===== config.mk =====
export PLATFORM = asap7
export DESIGN_NAME = alu_op_sequencer
export DESIGN_NICKNAME = d
export VERILOG_FILES = /design/src/rtl/alu_pkg.sv /design/src/rtl/alu_ctrl_decode.sv /design/src/rtl/alu_op_sequencer.sv
export SDC_FILE = /design/constraint.sdc
export NUM_CORES = 1
export LEC_CHECK = 0
export BUFFER_PORTS_ARGS = -buffer_cell BUFx2_ASAP7_75t_R
export CORE_AREA = 1 1 13.5 13.7
export CORNER = WC
export DETAILED_ROUTE_END_ITERATION = 7
export DIE_AREA = 0 0 14.5 14.7
export PLACE_DENSITY_LB_ADDON = 0.2
export SYNTH_ARGS = -nofsm -noshare
export SYNTH_HDL_FRONTEND = slang
export SYNTH_HIERARCHICAL = 1
export SYNTH_MINIMUM_KEEP_SIZE = 0
export SYNTH_SLANG_ARGS = --single-unit
export TNS_END_PERCENT = 1

===== constraint.sdc =====
# times in ps, capacitances in fF
create_clock -name clk -period 740 [get_ports clk]
set_input_delay 74 -clock clk [delete_from_list [all_inputs] [get_ports clk]]
set_output_delay 74 -clock clk [all_outputs]
set_load 10 [all_outputs]

===== src/rtl/alu_pkg.sv =====
// Shared ALU definitions: FunctC codes, ALUOp and MIPS funct codes, and the
// sequencer FSM state encoding.
package alu_pkg;

  localparam int unsigned DATA_W   = 32;
  localparam int unsigned FUNCTC_W = 4;
  localparam int unsigned ALUOP_W  = 2;
  localparam int unsigned FUNCT_W  = 6;
  localparam int unsigned STATE_W  = 2;

  // FunctC codes understood by the ALU
  localparam logic [FUNCTC_W-1:0] FUNCTC_ADD = 4'b0010;
  localparam logic [FUNCTC_W-1:0] FUNCTC_SUB = 4'b0110;
  localparam logic [FUNCTC_W-1:0] FUNCTC_AND = 4'b0000;
  localparam logic [FUNCTC_W-1:0] FUNCTC_OR  = 4'b0001;
  localparam logic [FUNCTC_W-1:0] FUNCTC_NOR = 4'b0011;
  localparam logic [FUNCTC_W-1:0] FUNCTC_XOR = 4'b0100;
  localparam logic [FUNCTC_W-1:0] FUNCTC_MUL = 4'b1010;
  localparam logic [FUNCTC_W-1:0] FUNCTC_DIV = 4'b1111;

  // ALUOp from the main decoder
  localparam logic [ALUOP_W-1:0] ALUOP_ADD   = 2'b00;
  localparam logic [ALUOP_W-1:0] ALUOP_SUB   = 2'b01;
  localparam logic [ALUOP_W-1:0] ALUOP_RTYPE = 2'b10;

  // MIPS funct field values
  localparam logic [FUNCT_W-1:0] FUNCT_ADD  = 6'b100000;
  localparam logic [FUNCT_W-1:0] FUNCT_SUB  = 6'b100010;
  localparam logic [FUNCT_W-1:0] FUNCT_AND  = 6'b100100;
  localparam logic [FUNCT_W-1:0] FUNCT_OR   = 6'b100101;
  localparam logic [FUNCT_W-1:0] FUNCT_NOR  = 6'b100111;
  localparam logic [FUNCT_W-1:0] FUNCT_XOR  = 6'b100110;
  localparam logic [FUNCT_W-1:0] FUNCT_MULT = 6'b011000;
  localparam logic [FUNCT_W-1:0] FUNCT_DIV  = 6'b011010;
  localparam logic [FUNCT_W-1:0] FUNCT_SLT  = 6'b101010;

  // Sequencer FSM states
  localparam logic [STATE_W-1:0] ST_IDLE = 2'd0;
  localparam logic [STATE_W-1:0] ST_EXEC = 2'd1;
  localparam logic [STATE_W-1:0] ST_DONE = 2'd2;

endpackage


===== src/rtl/alu_ctrl_decode.sv =====
// Combinational ALU control decode: ALUOp + funct -> FunctC and op class.
// Ports: aluop, funct in; functc, illegal, is_slt, is_mul, is_div out.
module alu_ctrl_decode
  import alu_pkg::*;
(
  input  logic [1:0] aluop,
  input  logic [5:0] funct,
  output logic [3:0] functc,
  output logic       illegal,
  output logic       is_slt,
  output logic       is_mul,
  output logic       is_div
);

  always_comb begin
    functc  = FUNCTC_ADD;
    illegal = 1'b0;
    is_slt  = 1'b0;
    is_mul  = 1'b0;
    is_div  = 1'b0;
    case (aluop)
      ALUOP_ADD: functc = FUNCTC_ADD;
      ALUOP_SUB: functc = FUNCTC_SUB;
      ALUOP_RTYPE: begin
        case (funct)
          FUNCT_ADD:  functc = FUNCTC_ADD;
          FUNCT_SUB:  functc = FUNCTC_SUB;
          FUNCT_AND:  functc = FUNCTC_AND;
          FUNCT_OR:   functc = FUNCTC_OR;
          FUNCT_NOR:  functc = FUNCTC_NOR;
          FUNCT_XOR:  functc = FUNCTC_XOR;
          FUNCT_MULT: begin functc = FUNCTC_MUL; is_mul = 1'b1; end
          FUNCT_DIV:  begin functc = FUNCTC_DIV; is_div = 1'b1; end
          // slt runs as a subtract; the sign is extracted at capture
          FUNCT_SLT:  begin functc = FUNCTC_SUB; is_slt = 1'b1; end
          default:    illegal = 1'b1;
        endcase
      end
      default: illegal = 1'b1;
    endcase
  end

endmodule


===== src/rtl/alu_op_sequencer.sv =====
// Initiator-side ALU sequencer: accepts a decoded op, drives FunctC/A/B to a
// shared ALU for the op's latency, captures the result and returns it.
// Ports: clk, rst_n; in_valid/in_ready/in_aluop/in_funct/in_a/in_b (request);
// alu_functc/alu_a/alu_b out, alu_out/alu_zero in (ALU side);
// out_valid/out_ready/out_result/out_zero/out_err (response).
module alu_op_sequencer
  import alu_pkg::*;
#(
  parameter int unsigned LAT_FAST = 1,
  parameter int unsigned LAT_MUL  = 4,
  parameter int unsigned LAT_DIV  = 16
) (
  input  logic        clk,
  input  logic        rst_n,
  input  logic        in_valid,
  output logic        in_ready,
  input  logic [1:0]  in_aluop,
  input  logic [5:0]  in_funct,
  input  logic [31:0] in_a,
  input  logic [31:0] in_b,
  output logic [3:0]  alu_functc,
  output logic [31:0] alu_a,
  output logic [31:0] alu_b,
  input  logic [31:0] alu_out,
  input  logic        alu_zero,
  output logic        out_valid,
  input  logic        out_ready,
  output logic [31:0] out_result,
  output logic        out_zero,
  output logic        out_err
);

  localparam int unsigned LAT_MAX =
    (LAT_DIV > LAT_MUL) ? ((LAT_DIV > LAT_FAST) ? LAT_DIV : LAT_FAST)
                        : ((LAT_MUL > LAT_FAST) ? LAT_MUL : LAT_FAST);
  localparam int unsigned CNT_W = (LAT_MAX > 1) ? $clog2(LAT_MAX) : 1;

  logic [3:0] dec_functc;
  logic       dec_illegal;
  logic       dec_slt;
  logic       dec_mul;
  logic       dec_div;

  logic [STATE_W-1:0] state_q, state_d;
  logic [CNT_W-1:0]   cnt_q, cnt_d;
  logic               slt_q, slt_d;
  logic [3:0]         functc_d;
  logic [31:0]        a_d, b_d;
  logic [31:0]        result_d;
  logic               zero_d, err_d;

  alu_ctrl_decode u_decode (
    .aluop   (in_aluop),
    .funct   (in_funct),
    .functc  (dec_functc),
    .illegal (dec_illegal),
    .is_slt  (dec_slt),
    .is_mul  (dec_mul),
    .is_div  (dec_div)
  );

  // Next-state, counter, ALU drive and result capture
  always_comb begin
    state_d  = state_q;
    cnt_d    = cnt_q;
    slt_d    = slt_q;
    functc_d = alu_functc;
    a_d      = alu_a;
    b_d      = alu_b;
    result_d = out_result;
    zero_d   = out_zero;
    err_d    = out_err;
    case (state_q)
      ST_IDLE: begin
        if (in_valid) begin
          if (dec_illegal) begin
            state_d  = ST_DONE;
            result_d = '0;
            zero_d   = 1'b1;
            err_d    = 1'b1;
          end else if (dec_div && (in_b == '0)) begin
            state_d  = ST_DONE;
            result_d = '1;
            zero_d   = 1'b0;
            err_d    = 1'b1;
          end else begin
            state_d  = ST_EXEC;
            functc_d = dec_functc;
            a_d      = in_a;
            b_d      = in_b;
            slt_d    = dec_slt;
            if (dec_div)      cnt_d = CNT_W'(LAT_DIV - 1);
            else if (dec_mul) cnt_d = CNT_W'(LAT_MUL - 1);
            else              cnt_d = CNT_W'(LAT_FAST - 1);
          end
        end
      end
      ST_EXEC: begin
        if (cnt_q == '0) begin
          state_d = ST_DONE;
          err_d   = 1'b0;
          // slt: result is the sign of a-b, zero flag follows that bit
          if (slt_q) begin
            result_d = DATA_W'(alu_out[DATA_W-1]);
            zero_d   = ~alu_out[DATA_W-1];
          end else begin
            result_d = alu_out;
            zero_d   = alu_zero;
          end
        end else begin
          cnt_d = cnt_q - CNT_W'(1);
        end
      end
      ST_DONE: begin
        if (out_ready) state_d = ST_IDLE;
      end
      default: state_d = ST_IDLE;
    endcase
  end

  // State and output registers; handshake flags follow the next state
  always_ff @(posedge clk or negedge rst_n) begin
    if (!rst_n) begin
      state_q    <= ST_IDLE;
      cnt_q      <= '0;
      slt_q      <= 1'b0;
      in_ready   <= 1'b1;
      out_valid  <= 1'b0;
      out_result <= '0;
      out_zero   <= 1'b0;
      out_err    <= 1'b0;
      alu_functc <= FUNCTC_ADD;
      alu_a      <= '0;
      alu_b      <= '0;
    end else begin
      state_q    <= state_d;
      cnt_q      <= cnt_d;
      slt_q      <= slt_d;
      in_ready   <= (state_d == ST_IDLE);
      out_valid  <= (state_d == ST_DONE);
      out_result <= result_d;
      out_zero   <= zero_d;
      out_err    <= err_d;
      alu_functc <= functc_d;
      alu_a      <= a_d;
      alu_b      <= b_d;
    end
  end

endmodule


==> results.json, run 1 <==
{
  "n_fill_cell": 837,
  "crit_chain": "AND4x1, AND3x1, NOR2x1, BUFx2, OR4x1, OAI21x1",
  "ys_types": 30,
  "wl_m2_microns": 623,
  "clock_skew_ps": 7.438,
  "drt-total-wl_microns": 1851,
  "cts.sinks": 110,
  "synth_top_cell_area_share_pct": 52.71,
  "period_share_pct": 75.52,
  "io_pins": 213,
  "synth.most_common_cell": "INVx1",
  "setup_viol": 0,
  "antenna_left": 0,
  "finalPower_mw": 0.9750,
  "grt-ovfl-total": 0,
  "reg2reg_depth": 6,
  "cts_resized": 0,
  "final_cells": 1036,
  "crit_path_start_kind": "register",
  "max_slew_margin_pct": 29.95,
  "crit_path_end_kind": "register",
  "crit_path_max_fanout": 18,
  "cts_buffer_depth": 2,
  "r2r_setup_slack_ps": 181,
  "ys_top_cells_by_area": "DFFASRHQNx1 53%, OA21x2 13%, NAND2x1 8.2%",
  "fin_setup_tns_ps": 0,
  "wl_m3_microns": 888,
  "yosysSeqAreaShare_pct": 52.71,
  "vias": 6441,
  "post-route-util_pct": 68.83,
  "min_path_cells": 2,
  "placed_cell_area_sq_um": 100.5,
  "cp.arrival_ps": 622,
  "max-cap-violations": 0,
  "holdCritPathClass": "in2reg",
  "layout_min_cycle_time_ps": 558.9,
  "rsz0062_at_grt": "false",
  "wl_m4_microns": 210,
  "critical_path_class": "reg2reg",
  "dieArea_sq_um": 213.2,
  "drt_first_iter_violations": 171,
  "area_growth_pct": 34.80,
  "synth_area_per_cell_sq_um": 0.1390,
  "design_area_sq_um": 106.6,
  "track_usage_pct": 10.19,
  "p_per_area_nw_per_um2": 9144,
  "gp_congestion": 0.6054,
  "cts_root_buf": "BUFx4",
  "yosysTopAreaCell": "DFFASRHQNx1",
  "placed_cells": 958,
  "hold_viol_final": 0,
  "fp.dieW_microns": 14.50,
  "synthFlopType": "DFFASRHQNx1",
  "start_util_pct": 51.06,
  "diodes": 0,
  "port_buffers": 212,
  "synth_area_sq_um": 79.11,
  "cts.clk_slew.worst_paths_ps": 46,
  "core-area_sq_um": 154.9,
  "async_flop_share_pct": 100.0,
  "synth_commonest_cells": "121 x INVx1, 110 x DFFASRHQNx1, 101 x OA21x2",
  "grt_pass1_wl_microns": 2812,
  "drv_slew": 0,
  "ys_seq_elements": 110,
  "clock_latency_ps": 97,
  "drcViolationCount": 0,
  "worst_ep_required_time_ps": 803,
  "cts_buffers": 9,
  "drive_gt1_share_pct": 44.28,
  "drt-pass1-iter-count": 4,
  "cts_tree": "built",
  "htree_levels": 3,
  "multi_input_area_sq_um": 29.71,
  "grt_max_degree": 69,
  "yosys_warnings": 33,
  "leakage_nw": 959.3,
  "viasPerCell": 6.217,
  "dp_hpwl_microns": 1342,
  "die_h_microns": 14.70,
  "vdd_drop_max_mv": 1.999,
  "num_rows": 46,
  "nets": 1048,
  "syn_inst": 569,
  "first_global_vias": 5924,
  "seqCellArea_sq_um": 41.70,
  "cpPeakStageDelay_ps": 132,
  "worst_pin_slew_ps": 224.2,
  "wl_per_cell_microns": 1.787,
  "fmax_mhz": 1789,
  "critical-path-slowest-cell": "DFFASRHQNx1",
  "status": "completed"
}
[routing by layer]
metal  GRT usage (%)  vias up  share of wire, %
M7                 0        -                 0
M6                 0        0                 0
M5             4.937        0               6.9
M4             4.001      134                11
M3             19.47      478                48
M2             22.02     3392                34
M1                 -     2437                 -
[critical path: cells and delay by family (launching register included)]
| kind | cells | cell delay (ps) |
|---|---|---|
| buffers and inverters | 1 | 91 |
| AOI/OAI and AO/OA | 1 | 15 |
| DFF | 1 | 132 |
| and+or+nand+nor | 4 | 281 |
[what timing repair did]
| item | CTS | global route |
|---|---|---|
| hold buffers | 5 | 57 |
| setup buffers | 0 | 0 |
| endpoints found under the hold margin | 10 | 57 |
[state kept, by name (all words and copies together) (netlist names)]
signal	flops
alu_a	32
alu_b	32
out_result	32
alu_functc	4
cnt_q	4
in_ready	1
out_err	1
out_valid	1
out_zero	1
slt_q	1
state_q	1
[logic make-up after synthesis]
family	count (synthesis)	synth area share, %
DFF	110	52.71
xor gates and xnor gates	1	0.2027
buffers and inverters	153	9.676
other	1	0.05529
and+or+nand+nor	150	17.69
AOI/OAI and AO/OA	154	19.66
[through the flow]
step	hold WS, ps	worst slack, ps
finish	9.598	181.1
global route	0.4350	159.6
CTS	0.2221	184.2
detailed placement	81.87	98.33
global placement	81.91	105.6
floorplan	31.16	154.4
[cell type report]
type / instances / share of cell area (%)
sequential: 110 / 39.10
multi-input combinational: 305 / 27.86
timing repair buffer: 282 / 19.54
tap: 92 / 2.516
tie: 110 / 4.512
clock buffer: 14 / 1.326
inverter: 121 / 4.963
clock inverter: 2 / 0.1777
[worst paths after layout]
kind	from	endpoint
worst max-delay path	cnt_q[0]	out_zero
worst min-delay path	in_b[5]	alu_b[5]
worst max register to register	cnt_q[0]	out_zero
worst min register to register	out_result[0]	out_result[0]
max in group asynchronous	rst_n	alu_a[13]
min in group asynchronous	rst_n	alu_a[21]
[report_power, final]
| part | internal [mW] | switching, mW |
|---|---|---|
| clock | 0.0270 | 0.0432 |
| combinational | 0.205 | 0.404 |
| sequential | 0.251 | 0.0443 |
| total | 0.482 | 0.492 |
[placed cells by master, fill, tap and decap left out, types with 2 or more instances in the layout]
master       count
NAND2x1         74
AO21x1          35
AO21x2           2
OR5x1            3
BUFx2          279
NOR2x1           3
BUFx3            2
AND4x2           2
OR4x1            6
OA21x2         101
AND4x1           2
OA211x2          3
NOR3x1           2
OAI21x1          8
DFFASRHQNx1    110
AND3x1          10
AO221x1          3
INVx1          121
BUFx5            3
TIEHIx1        110
BUFx4            9
AND2x2           5
OR3x1           37
Power figures use the tool's default switching activity.
==> run 2, diff against run 1 <==
- ABC_AREA: not set -> 1
- CORE_AREA: 1 1 13.5 13.7 -> 1 1 15 15.2
- DIE_AREA: 0 0 14.5 14.7 -> 0 0 16 16.2
- clock period: 740 -> 462 ps (I/O delays scaled with it)
==> results.json, run 2 <==
{
  "yosysSeqAreaShare_pct": 45.35,
  "yosys_warnings": 33,
  "cts_tree": "built",
  "layout_min_cycle_time_ps": 435.6,
  "start_util_pct": 47.00,
  "drt-pass1-iter-count": 3,
  "synth_top_cell_area_share_pct": 45.35,
  "setup_viol": 0,
  "leakage_nw": 1300,
  "wl_m4_microns": 168,
  "worstReg2RegStart": "cnt_q[1]",
  "async_flop_share_pct": 100.0,
  "fmax_mhz": 2296,
  "cts.clk_slew.worst_paths_ps": 49,
  "cts_root_buf": "BUFx4",
  "synth_comb_area_leader": "simple AND/OR/NAND/NOR gates",
  "port_buffers": 212,
  "p_per_area_nw_per_um2": 11700,
  "vias": 7355,
  "wl_m2_microns": 724,
  "area_growth_pct": 45.23,
  "final_common_cell": "BUFx2",
  "diodes": 0,
  "design_area_sq_um": 133.5,
  "fp.dieW_microns": 16,
  "crit_path_end_kind": "register",
  "yosysTopAreaCell": "DFFASRHQNx1",
  "holdCritPathClass": "in2reg",
  "most-common-layout-cells": "403 x BUFx2, 184 x NAND2x1, 118 x INVx1",
  "multi_input_area_sq_um": 42.35,
  "worst_ep_required_time_ps": 535,
  "htree_levels": 3,
  "cp-startpoint": "cnt_q[1]",
  "grt_max_degree": 38,
  "finalPower_mw": 1.562,
  "nets": 1310,
  "drcViolationCount": 0,
  "wl_per_cell_microns": 1.552,
  "n_fill_cell": 1019,
  "dp_hpwl_microns": 1501,
  "synth_area_per_cell_sq_um": 0.1356,
  "setup.worst_path.end": "out_result[22]",
  "reg2reg_depth": 10,
  "reg.largest.list": "alu_a (32), alu_b (32), out_result (32)",
  "syn_inst": 678,
  "wl_m3_microns": 1015,
  "drv_slew": 0,
  "grt-ovfl-total": 0,
  "grt_pass1_wl_microns": 3311,
  "fin_ws_ps": 26.37,
  "antenna_left": 0,
  "rsz0062_at_grt": "false",
  "dieArea_sq_um": 259.2,
  "drt-total-wl_microns": 2033,
  "synthFlopType": "DFFASRHQNx1",
  "num_rows": 52,
  "ys_seq_elements": 110,
  "first_global_vias": 7259,
  "io_pins": 213,
  "cts.sinks": 110,
  "hold_viol_final": 0,
  "crit_path_start_kind": "register",
  "worst_pin_slew_ps": 141.0,
  "r2r_setup_slack_ps": 26,
  "clock_latency_ps": 100,
  "cts_buffers": 9,
  "max_slew_margin_pct": 55.94,
  "die_h_microns": 16.20,
  "vdd_drop_max_mv": 4.012,
  "cp.arrival_ps": 509,
  "synth_commonest_cells": "194 x NAND2x1, 119 x INVx1, 110 x DFFASRHQNx1",
  "seqCellArea_sq_um": 41.70,
  "synth-simple-area-share_pct": 29.24,
  "synth_compound_area_share_pct": 15.46,
  "period_share_pct": 94.29,
  "ys_top_cells_by_area": "DFFASRHQNx1 45%, NAND2x1 18%, OAI21x1 14%",
  "drive_gt1_share_pct": 43.78,
  "gp_congestion": 0.5699,
  "final_cells": 1310,
  "drt_first_iter_violations": 112,
  "placed_cells": 1132,
  "core-area_sq_um": 195.6,
  "critical_path_class": "reg2reg",
  "synth_fa_ha_area_share_pct": 0,
  "viasPerCell": 5.615,
  "ys_types": 27,
  "clock_skew_ps": 8.335,
  "status": "completed",
  "synth_area_sq_um": 91.94,
  "crit_path_max_fanout": 22,
  "placed_cell_area_sq_um": 119.4,
  "track_usage_pct": 9.735,
  "dp_slack_ps": -51.80,
  "max-cap-violations": 0,
  "cts_buffer_depth": 2,
  "synth.most_common_cell": "NAND2x1",
  "synth_xor_area_share_pct": 0.5233,
  "r2r-end": "out_result[22]"
}
==> run 2: repair_timing <==
| action | in CTS | in global routing |
|---|---|---|
| endpoints found under the hold margin | 133 | 19 |
| setup endpoints to repair | 0 | 1 |
| setup buffers | 0 | 0 |
| hold buffers | 143 | 19 |
==> run 2: report_power, final <==
part | total, mW | switching, mW | internal [mW]
Combinational | 1.01 | 0.715 | 0.293
Clock | 0.119 | 0.0782 | 0.0408
Sequential | 0.433 | 0.0662 | 0.367
Total | 1.56 | 0.860 | 0.700
==> run 2: metrics by stage <==
step                      setup TNS, ps  util, %  hold WS (ps)
after floorplan                  -305.8        -         3.358
after global placement            -4149    61.06         81.44
after detailed placement          -4591    61.06         81.94
after CTS                             0    67.52        0.1229
after global routing                  0    68.26        0.4882
final                                 0    68.26         6.805
==> run 2: layout make-up <==
class,count,area share [%]
multi-input combinational,403,31.72
sequential,110,31.23
timing repair buffer,436,24.99
inverter,131,4.575
tie,110,3.603
tap,104,2.271
clock buffer,10,0.8190
clock inverter,6,0.7862
==> run 2: worst min-delay path by stage <==
| stage | startpoint | endpoint | slack [ps] | depth (start not counted) |
|---|---|---|---|---|
| floorplan | rst_n | alu_functc[1] | 3 | 0 |
| global placement | alu_b[22] | alu_b[22] | 81 | 1 |
| detailed placement | alu_a[11] | alu_a[11] | 82 | 1 |
| CTS | alu_out[10] | out_result[10] | 0.1 | 5 |
| global route | alu_out[6] | out_result[6] | 0.5 | 5 |
| finish | in_b[30] | alu_b[30] | 7 | 4 |
==> run 2: critical path: stages, from the launching register on <==
cell	delay (ps)
DFFASRHQNx1	99
INVx1	24
OR3x2	64
NOR2x2	25
NAND2x2	24
NAND2x2	26
INVx2	15
AOI21x1	25
BUFx10	49
NAND2x1	29
NAND2x2	18
==> run 2: cells by family (layout without fill, tap and decap cells) <==
| family | after synthesis | in the layout |
|---|---|---|
| and+or+nand+nor | 277 | 277 |
| xor gates and xnor gates | 3 | 3 |
| buffers and inverters | 164 | 583 |
| AOI/OAI and AO/OA | 123 | 123 |
| other | 1 | 110 |
| DFF | 110 | 110 |
==> run 2: per-layer routing <==
layer	up-vias	track usage [%]	part of all wire (%)
M5	0	3.928	6.1
M1	2944	-	-
M6	0	0	0
M2	3858	20.55	36
M3	419	20.15	50
M4	134	3.018	8.3
M7	-	0	0
==> run 3, diff against run 2 <==
- CORE_AREA: 1 1 15 15.2 -> 1 1 18.7 18.9
- DIE_AREA: 0 0 16 16.2 -> 0 0 19.7 19.9
==> results.json, run 3 (synthesized netlist as in run 2, its figures left out) <==
{
  "status": "completed",
  "io_pins": 213,
  "grt_pass1_wl_microns": 3463,
  "nets": 1307,
  "grt-ovfl-total": 0,
  "wl_m2_microns": 844,
  "drive_gt1_share_pct": 43.64,
  "vdd_drop_max_mv": 2.858,
  "start_util_pct": 29.22,
  "hold_viol_final": 0,
  "die_h_microns": 19.90,
  "worst_ep_required_time_ps": 537,
  "track_usage_pct": 6.926,
  "wl_m4_microns": 179,
  "clock_skew_ps": 7.524,
  "r2r_setup_slack_ps": 23,
  "area_growth_pct": 45.69,
  "htree_levels": 3,
  "drt-pass1-iter-count": 3,
  "port_buffers": 212,
  "max-cap-violations": 0,
  "cts.clk_slew.worst_paths_ps": 50,
  "core-area_sq_um": 314.7,
  "worst_pin_slew_ps": 132.5,
  "antenna_left": 0,
  "placed_cells": 1158,
  "post-route-util_pct": 42.57,
  "viasPerCell": 5.459,
  "crit_path_max_fanout": 21,
  "reg2reg_depth": 10,
  "wl_per_cell_microns": 1.616,
  "holdCritPathClass": "in2reg",
  "crit_path_end_kind": "register",
  "gp_congestion": 0.5401,
  "fmax_mhz": 2279,
  "hold_slack_ps": 4.417,
  "rsz0062_at_grt": "false",
  "hp-start": "alu_out[2]",
  "crit_path_start_kind": "register",
  "final_common_cell": "BUFx2",
  "drv_slew": 0,
  "most-common-layout-cells": "401 x BUFx2, 184 x NAND2x1, 118 x INVx1",
  "layout_min_cycle_time_ps": 438.8,
  "holdPathEnd": "out_result[2]",
  "p_per_area_nw_per_um2": 11640,
  "min_path_cells": 5,
  "worstReg2RegStart": "cnt_q[2]",
  "finalPower_mw": 1.559,
  "cts_buffers": 9,
  "drcViolationCount": 0,
  "num_rows": 66,
  "fp.dieW_microns": 19.70,
  "cts_tree": "built",
  "first_global_vias": 7207,
  "setup_viol": 0,
  "drt_first_iter_violations": 128,
  "cts.sinks": 110,
  "wl_m3_microns": 1003,
  "grt_max_degree": 47,
  "reg.largest.list": "alu_a (32), alu_b (32), out_result (32)",
  "max_slew_margin_pct": 58.58,
  "r2r-end": "out_result[30]",
  "clock_latency_ps": 101,
  "final_cells": 1335,
  "cts_root_buf": "BUFx4",
  "post-cts-setup-buffers": 0,
  "critical_path_class": "reg2reg",
  "dieArea_sq_um": 392.0,
  "vias": 7288,
  "drt-total-wl_microns": 2157,
  "period_share_pct": 94.99,
  "cp.arrival_ps": 514,
  "cts_buffer_depth": 2,
  "leakage_nw": 1284,
  "dp_hpwl_microns": 1661,
  "diodes": 0
}
==> run 3: worst max path at each step <==
stage | cells past startpoint | start | endpoint
3_5_place_dp | 16 | in_funct[4] | alu_a[0]
5_1_grt | 10 | cnt_q[1] | out_result[30]
2_1_floorplan | 14 | in_funct[4] | out_result[10]
6_report | 10 | cnt_q[2] | out_result[30]
3_3_place_gp | 16 | in_funct[4] | alu_a[0]
4_1_cts | 10 | cnt_q[2] | out_result[10]
==> run 3: final cells by class <==
cell class                      instances  area (sq um)
Multi-Input combinational cell        403         42.35
Tap cell                              132         3.849
Tie cell                              110         4.811
Clock buffer                           11         1.166
Fill cell                            1675         180.7
Sequential cell                       110         41.70
Clock inverter                          5        0.9185
Timing Repair Buffer                  433         33.04
Inverter                              131         6.109
==> run 3: layer usage <==
metal	vias up	part of all wire (%)	global-route usage (%)
M1	2938	-	-
M2	3886	39	15.32
M4	127	8.3	2.496
M5	0	6.0	2.429
M6	0	0	0
M3	337	46	13.66
M7	-	0	0
==> run 3: where the power goes <==
part	internal (mW)	total [mW]	switching [mW]	leakage, nW
combinational	0.291	1.01	0.717	1000
sequential	0.367	0.431	0.0634	253
clock	0.0407	0.119	0.0785	27.2
total	0.699	1.56	0.858	1280
==> run 3: worst max-delay path: stages (launching register included) <==
cell         delay (ps)
DFFASRHQNx1          90
INVx1                27
OR3x2                66
NOR2x2               25
NAND2x2              24
NAND2x2              25
INVx2                15
AOI21x1              29
BUFx6f               54
NAND2x1              32
NAND2x2              20
==> run 3: what timing repair did <==
item	4_1_cts	5_1_grt
endpoints found under the hold margin	136	6
hold buffers	156	5
setup endpoints to repair	0	10
==> run 3: metrics by stage <==
stage                     TNS, ps  cell area [sq um]  setup WS (ps)
after floorplan            -305.8              97.90         -13.14
after global routing            0              133.9          1.757
after CTS                       0              133.6          10.51
after detailed placement    -5382              120.0         -59.41
final                           0              133.9          23.15
after global placement      -5017              120.0         -56.46
